## config.mk

```make
export PLATFORM = asap7
export DESIGN_NAME = cpu7_ifu_brctl
export DESIGN_NICKNAME = d
export VERILOG_FILES = /design/src/rtl/cpu7_ifu_brctl.sv
export SDC_FILE = /design/constraint.sdc
export NUM_CORES = 1
export LEC_CHECK = 0
export BUFFER_PORTS_ARGS = -buffer_cell BUFx4_ASAP7_75t_R
export CORE_ASPECT_RATIO = 1.4
export CORE_MARGIN = 2
export CORE_UTILIZATION = 53
export CORNER = TC
export DETAILED_ROUTE_END_ITERATION = 10
export HOLD_SLACK_MARGIN = 8.0
export PLACE_DENSITY = 0.83
export SLEW_MARGIN = 10
export SYNTH_ARGS = -nofsm -noshare
export SYNTH_HDL_FRONTEND = slang
export SYNTH_SLANG_ARGS = --single-unit
```

## constraint.sdc

```tcl
# times in ps, capacitances in fF
create_clock -name clk -period 1120 [get_ports clk]
set_input_delay 336 -clock clk [delete_from_list [all_inputs] [get_ports clk]]
set_output_delay 336 -clock clk [all_outputs]
set_load 1 [all_outputs]
```

## src/rtl/cpu7_ifu_brctl.sv

```systemverilog
// Decode-stage redirect controller: turns decode direct jumps and EX redirects
// into a single acked fetch redirect, then kills wrong-path decode slots.
module cpu7_ifu_brctl #(
  parameter int FLUSH_CYC = 2,
  parameter int CNT_W     = 16
) (
  input  logic             clk,
  input  logic             reset,
  input  logic             de_valid,
  input  logic             de_jmp,
  input  logic [31:0]      de_pc,
  input  logic [31:0]      de_br_offs,
  input  logic             ex_redir_vld,
  input  logic [31:0]      ex_redir_pc,
  input  logic             redir_ack,
  output logic             redir_vld,
  output logic [31:0]      redir_pc,
  output logic             redir_src,
  output logic             de_kill,
  output logic             busy,
  output logic [CNT_W-1:0] redir_cnt
);

  typedef enum logic [1:0] {
    IDLE  = 2'd0,
    REQ   = 2'd1,
    FLUSH = 2'd2
  } state_t;

  localparam logic [3:0] FLUSH_LOAD = 4'(FLUSH_CYC - 1);

  state_t     state;
  logic [3:0] flush_cnt;
  logic       de_jump;

  assign de_jump = de_valid & de_jmp;

  // An EX redirect arriving in IDLE must also drop the younger decode slot now.
  assign de_kill = busy | ex_redir_vld;

  always_ff @(posedge clk) begin
    if (reset) begin
      state     <= IDLE;
      redir_vld <= 1'b0;
      redir_pc  <= 32'd0;
      redir_src <= 1'b0;
      busy      <= 1'b0;
      redir_cnt <= '0;
      flush_cnt <= 4'd0;
    end else begin
      case (state)
        IDLE: begin
          if (ex_redir_vld) begin
            redir_pc  <= ex_redir_pc;
            redir_src <= 1'b1;
            redir_vld <= 1'b1;
            busy      <= 1'b1;
            state     <= REQ;
          end else if (de_jump) begin
            redir_pc  <= de_pc + de_br_offs;
            redir_src <= 1'b0;
            redir_vld <= 1'b1;
            busy      <= 1'b1;
            state     <= REQ;
          end
        end

        REQ: begin
          if (redir_ack && redir_cnt != '1) begin
            redir_cnt <= redir_cnt + CNT_W'(1);
          end
          // The ack consumes the old target; a coincident EX re-arms REQ.
          if (ex_redir_vld) begin
            redir_pc  <= ex_redir_pc;
            redir_src <= 1'b1;
          end else if (redir_ack) begin
            redir_vld <= 1'b0;
            flush_cnt <= FLUSH_LOAD;
            state     <= FLUSH;
          end
        end

        FLUSH: begin
          if (ex_redir_vld) begin
            redir_pc  <= ex_redir_pc;
            redir_src <= 1'b1;
            redir_vld <= 1'b1;
            state     <= REQ;
          end else if (flush_cnt == 4'd0) begin
            busy      <= 1'b0;
            state     <= IDLE;
          end else begin
            flush_cnt <= flush_cnt - 4'd1;
          end
        end

        default: begin
          redir_vld <= 1'b0;
          busy      <= 1'b0;
          state     <= IDLE;
        end
      endcase
    end
  end

endmodule

```

==> impl_metrics.json, run 1 <==
{
  "r2r-start": "state[0]",
  "whs_endpoint": "redir_pc[4]",
  "p_clk_frac": 0.230,
  "layout_setup_ws_ps": 357,
  "syn_inst": 636,
  "hold_path_depth": 1,
  "p_int_uw": 155,
  "end_kind": "primary output",
  "route.m4.wl_um": 164,
  "crit_path_start_kind": "input port",
  "synth_area_leaders": "DFFHQNx1 (22%), XOR2x2 (9.0%), AND2x2 (8.1%)",
  "synth_top_area_share": 0.222,
  "drtPass1Iterations": 3,
  "std_cell_rows": 51,
  "cpPeakStageDelay_ps": 30,
  "ff2ff_path_depth": 7,
  "reg2reg_to": "redir_pc[18]",
  "vias": 6228,
  "hold_viol": 0,
  "rrSetupSlack_ps": 726,
  "finalSetupTns_ps": 0,
  "switching_share": 0.324,
  "synthArstFlopShare": 0,
  "cts_max_level": 3,
  "ctsResizeCount": 0,
  "slew_viol_final": 0,
  "arrival_ps": 427,
  "area_growth_pct": 25.0,
  "grt_pass1_wl_mm": 2.94,
  "nets": 879,
  "wl_mm": 1.89,
  "die_y_um": 18.1,
  "clock_sinks": 57,
  "ys_seq_elements": 57,
  "dp_hpwl_mm": 1.59,
  "p_switching_uw": 74.6,
  "grt_use_total": 0.0885,
  "cp.required_ps": 784,
  "crit_chain": "BUFx4, INVx1, NAND2x1, BUFx4",
  "postRouteAntennaNets": 0,
  "wl_m2_um": 626,
  "hold_start": "redir_pc[4]",
  "power.total_uw": 230,
  "pre_cts_slack_ps": 357,
  "synth_area_per_cell_um2": 0.118,
  "coreArea_um2": 137,
  "start_util": 0.547,
  "relSlewSlack": 0.320,
  "drt_first_iter_violations": 128,
  "cp_max_fo": 10,
  "critPathSlowestCell": "BUFx4",
  "clk_pin_slew_worst_paths_ps": 21,
  "grt_max_degree": 49,
  "n_antenna_cell": 0,
  "seqPwrFrac": 0.323,
  "clockBufferDepth": 2,
  "io_pins": 154,
  "synth_cell_types": 35,
  "cap_violations": 0,
  "grt_pass1_vias": 6036,
  "setup_viol": 0,
  "viasPerCell": 7.05,
  "wire_per_inst_um": 2.14,
  "status": "finished, final reports clean",
  "clockRootBuffer": "BUFx4",
  "cp_common_cell": "BUFx4",
  "syn_nets": 739,
  "p_leak_uw": 0.0829,
  "cts_tree": "built",
  "fmax_mhz": 1310,
  "cp_num_buf_inv": 3,
  "yosysWarningCount": 1,
  "ys.flop_type": "DFFHQNx1",
  "cts_setup_buffers": 0,
  "routabilityCongestion": 0.562,
  "critPathTopFamily": "buffers and inverters",
  "p_comb_frac": 0.448,
  "netlist_area_um2": 74.8,
  "seq_area_frac_synth": 0.222,
  "drive_gt1_frac": 0.516,
  "die_w_um": 14.0,
  "io_buffers": 153,
  "path_class": "input port to primary output",
  "post-route-min-period_ps": 763,
  "grt-ovfl-total": 0,
  "worst_slew_pin_slew_ps": 218,
  "period_share": 0.681,
  "cts_buffers": 9,
  "finClkSkew_ps": 4.16,
  "dr_wl_m3_um": 933,
  "peakVddDrop_mv": 1.26,
  "hold_buffers": 0,
  "powerDensity_nw_per_um2": 2460,
  "hold_path_class": "flip-flop to flip-flop",
  "remaining_drc_errors": 0,
  "yosys-top-cells-count": "AND2x2 (69), INVx1 (69), AO21x1 (64)",
  "dieArea_um2": 254,
  "yosys.area.top_type": "DFFHQNx1",
  "clk_latency_ps": 63,
  "rsz0062_at_grt": "false"
}
==> layer usage <==
| layer | track usage | part of all wire | vias to the layer above |
|---|---|---|---|
| M1 | - | - | 2511 |
| M2 | 0.165 | 0.33 | 3245 |
| M3 | 0.188 | 0.49 | 352 |
| M4 | 0.0295 | 0.087 | 116 |
| M5 | 0.0458 | 0.085 | 2 |
| M6 | 0 | 0 | 2 |
| M7 | 0.00225 | 0.0026 | - |
==> layout make-up <==
| class | count | area [um^2] |
|---|---|---|
| flip-flops and latches | 57 | 16.6 |
| repair buffers | 155 | 15.8 |
| well taps | 102 | 2.97 |
| multi-input cells | 484 | 53.3 |
| clock inverters | 5 | 0.423 |
| inverters | 69 | 3.02 |
| fillers | 773 | 43.3 |
| clock buffers | 11 | 1.47 |
==> worst max-delay path by stage <==
stage / start / endpoint / slack, ps / depth (start not counted)
floorplan: ex_redir_vld / de_kill / 384 / 3
global placement: ex_redir_vld / de_kill / 358 / 4
detailed placement: ex_redir_vld / de_kill / 357 / 4
CTS: ex_redir_vld / de_kill / 357 / 4
global route: ex_redir_vld / de_kill / 353 / 4
finish: ex_redir_vld / de_kill / 357 / 4
==> cells in the final DEF (no fill, tap or decap), types with 2 or more instances in the layout <==
master,count
AO31x2,2
MAJx2,27
INVx3,3
XNOR2x2,17
AO22x1,2
OR2x4,2
AND2x2,69
AOI211x1,9
BUFx4,162
OR3x1,20
DFFHQNx1,57
AND3x1,38
OR4x1,4
NOR2x1,17
OR2x2,22
AOI22x1,2
AO21x1,64
NAND2x1,28
OA211x2,26
BUFx3,2
OA21x2,19
XOR2x2,42
INVx5,2
AO32x1,13
AOI21x1,7
AND4x1,19
INVx1,69
AO211x2,3
AO221x1,18
OAI21x1,7
==> flip-flops by register name, summed over array words and instances (netlist names) <==
signal,flops
redir_pc,32
redir_cnt,16
flush_cnt,4
state,2
busy,1
redir_src,1
redir_vld,1
==> per-stage QoR <==
stage	cell area, um^2	hold slack, ps	util	instances
3_3_place_gp	91.7	58.6	0.670	867
5_1_grt	93.6	61.3	0.684	883
4_1_cts	93.6	59.3	0.684	883
2_1_floorplan	74.8	56.4	-	636
3_5_place_dp	91.7	58.6	0.670	867
6_report	93.6	58.6	0.684	883
==> power groups by stage <==
stage | combinational, uW | clock (uW) | sequential [uW]
2_1_floorplan | 74.9 | 0 | 75.5
3_3_place_gp | 102 | 0 | 76.6
3_5_place_dp | 103 | 0 | 76.7
4_1_cts | 104 | 53.4 | 74.3
5_1_grt | 108 | 55.6 | 74.6
6_report | 103 | 52.9 | 74.3
==> cells by family (layout without fill, tap and decap cells) <==
family | after synthesis | in the layout | synth area share
compound gates | 173 | 173 | 0.265
xor+xnor | 60 | 60 | 0.129
fa+ha+maj | 28 | 28 | 0.0501
buf+inv | 95 | 240 | 0.0661
flops | 57 | 57 | 0.222
simple gates | 223 | 223 | 0.268
Note: power is estimated with default switching activity, not from simulation.
==> run 2, diff against run 1 <==
- ABC_AREA: unset -> 1
- PLACE_DENSITY: 0.83 -> 0.81
- clock period: 1120 -> 710 ps (I/O delays scaled with it)
==> run 2 against run 1 <==
Effect of this change:
- clock power grew 62%
- die area grew 13%
- cell area up 15%
- count of clock-buffer cells in the layout up 2
- combinational power increased by 120%
- non-clock buffer count down 1
- sequential share of layout area decreased by 2.3 points
- synthesized area increased by 18%
- total power up 91%
- clock skew increased by 0.11 ps
- register-to-register slack got worse by 480 ps
- utilization down 1.4 points
- critical endpoint is now redir_pc[2]
- largest cell class unchanged
- highest routed layer is now M5
==> impl_metrics.json, run 2 <==
{
  "nets": 1042,
  "grt-ovfl-total": 0,
  "cp_max_fo": 38,
  "drive_gt1_frac": 0.337,
  "remaining_drc_errors": 0,
  "period_share": 0.808,
  "nFillCells": 945,
  "ff2ff_path_depth": 7,
  "grt_pass1_vias": 6702,
  "ys.flop_type": "DFFHQNx1",
  "rsz0062_at_grt": "false",
  "p_clk_frac": 0.195,
  "slew_viol_final": 0,
  "switching_share": 0.387,
  "cpPeakStageDelay_ps": 116,
  "multi_input_comb_area_um2": 64.1,
  "cp_num_buf_inv": 4,
  "area_growth_pct": 22.0,
  "layout_setup_ws_ps": 136,
  "top_register": "redir_pc",
  "yosysWarningCount": 1,
  "cp.required_ps": 757,
  "powerDensity_nw_per_um2": 4080,
  "clock_sinks": 57,
  "cp_num_cells": 9,
  "finClkSkew_ps": 4.27,
  "peakVddDrop_mv": 3.43,
  "critPathLaunch": "ex_redir_vld",
  "clk_pin_slew_worst_paths_ps": 22,
  "syn_inst": 792,
  "cp_common_cell": "INVx2",
  "wire_per_inst_um": 1.88,
  "hold_buffers": 0,
  "die_w_um": 14.9,
  "netlist_area_um2": 88.1,
  "crit_path_start_kind": "input port",
  "grt_pass1_wl_mm": 3.19,
  "p_leak_uw": 0.0887,
  "mostFrequentLayoutCell": "BUFx4",
  "hold_path_class": "flip-flop to flip-flop",
  "yosysMostFrequentCell": "NAND2x1",
  "yosys.area.top_type": "DFFHQNx1",
  "power.total_uw": 439,
  "relSlewSlack": 0.376,
  "synth_top_area_share": 0.189,
  "coreArea_um2": 160,
  "syn_nets": 895,
  "n_antenna_cell": 0,
  "crit_end": "redir_pc[2]",
  "drtPass1Iterations": 2,
  "hold_viol": 0,
  "end_kind": "flip-flop",
  "clk_latency_ps": 62,
  "crit_chain": "BUFx4, INVx2, AND3x1, INVx2, AOI21x1, NOR2x2, INVx2, AO21x1, OA211x2",
  "seq_area_um2": 16.6,
  "grt_use_total": 0.0841,
  "ctsResizeCount": 0,
  "io_buffers": 153,
  "critPathSlowestCell": "INVx2",
  "viasPerCell": 6.44,
  "final_cell_mix": "BUFx4 (162), NAND2x1 (113), AOI21x1 (109)",
  "routabilityCongestion": 0.579,
  "cts_tree": "built",
  "clockRootBuffer": "BUFx4",
  "synth_cell_types": 36,
  "synthArstFlopShare": 0,
  "yosys-top-cells-count": "NAND2x1 (113), AOI21x1 (109), INVx1 (106)",
  "dieArea_um2": 287,
  "pre_cts_slack_ps": 73.2,
  "reg.largest.list": "redir_pc x32, redir_cnt x16, flush_cnt x4",
  "reg2reg_to": "redir_pc[2]",
  "fmax_mhz": 1740,
  "cts_setup_buffers": 0,
  "grt_max_degree": 47,
  "status": "finished, final reports clean",
  "dp_hpwl_mm": 1.79,
  "wl_mm": 1.99,
  "ys_seq_elements": 57,
  "largest_reg_flops": 32,
  "p_comb_frac": 0.522,
  "p_switching_uw": 170,
  "cap_violations": 0,
  "start_util": 0.549,
  "drt_first_iter_violations": 83,
  "finalSetupTns_ps": 0,
  "synth_area_per_cell_um2": 0.111,
  "path_class": "input port to flip-flop",
  "setup_viol": 0,
  "cts_max_level": 3,
  "p_int_uw": 269,
  "post-route-min-period_ps": 574,
  "std_cell_rows": 55,
  "seqPwrFrac": 0.283,
  "seq_area_frac_synth": 0.189,
  "worst_slew_pin_slew_ps": 200,
  "postRouteAntennaNets": 0,
  "arrival_ps": 621,
  "io_pins": 154,
  "die_y_um": 19.3,
  "critPathTopFamily": "buffers and inverters",
  "r2r-start": "state[0]",
  "vias": 6783,
  "cts_buffers": 9,
  "clockBufferDepth": 2,
  "synth_area_leaders": "DFFHQNx1 (19%), AOI21x1 (14%), OAI21x1 (12%)",
  "rrSetupSlack_ps": 245
}
## run 2: cell count changes in the layout (fill, tap and decap cells not counted), sizes merged, moves of 33 or more
cell | before | now
AOI21 | 7 | 109
NAND2 | 29 | 117
NOR2 | 17 | 98
OAI21 | 7 | 88
INV | 74 | 125
AND2 | 69 | 21
AO21 | 64 | 31
## run 2: power groups by stage
stage | sequential, uW | clock [uW] | combinational, uW
global placement | 128 | 0 | 229
CTS | 124 | 85.9 | 230
finish | 124 | 85.7 | 229
floorplan | 127 | 0 | 173
detailed placement | 128 | 0 | 230
global route | 125 | 89.0 | 240
## run 2: cells by family after synthesis
kind of cell / synth area share
AO/OA/AOI/OAI: 0.349
XOR/XNOR: 0.0911
adder cells (fa/ha/maj): 0.00232
buffers and inverters: 0.0836
flip-flops: 0.189
AND/OR/NAND/NOR: 0.285
## run 2: through the flow
step                      hold WS [ps]   util  std cells  cell area (um^2)
after floorplan                   57.2      -        792              88.1
after global placement            58.6  0.657       1038               105
after detailed placement          59.1  0.657       1038               105
after CTS                         59.1  0.670       1054               107
after global routing              59.7  0.670       1054               107
final                             59.0  0.670       1054               107
## run 2: worst register-to-register path: stages (launching register included)
cell	delay [ps]
DFFHQNx1	76
AND3x1	39
INVx2	40
AOI21x1	42
NOR2x2	62
INVx2	119
AO21x1	48
OA211x2	26
## run 2: worst min-delay path by stage
| stage | startpoint | to | slack, ps | cells past startpoint |
|---|---|---|---|---|
| after global placement | redir_cnt[8] | redir_cnt[8] | 59 | 1 |
| after floorplan | redir_cnt[15] | redir_cnt[15] | 57 | 1 |
| after CTS | redir_cnt[8] | redir_cnt[8] | 59 | 1 |
| after detailed placement | redir_cnt[8] | redir_cnt[8] | 59 | 1 |
| after global routing | redir_cnt[8] | redir_cnt[8] | 60 | 1 |
| final | redir_cnt[8] | redir_cnt[8] | 59 | 1 |
## run 2: final cells by class
cell class	count	area share
Timing Repair Buffer	154	0.146
Inverter	122	0.0542
Clock buffer	13	0.0163
Tap cell	110	0.0299
Sequential cell	57	0.155
Multi-Input combinational cell	595	0.597
Clock inverter	3	0.00204
## run 2: layer usage
| layer | global-route usage | share of wire | wire, um |
|---|---|---|---|
| M7 | 0 | 0 | 0 |
| M5 | 0.0370 | 0.069 | 136 |
| M2 | 0.160 | 0.34 | 680 |
| M3 | 0.184 | 0.51 | 1020 |
| M6 | 0 | 0 | 0 |
| M4 | 0.0256 | 0.075 | 148 |
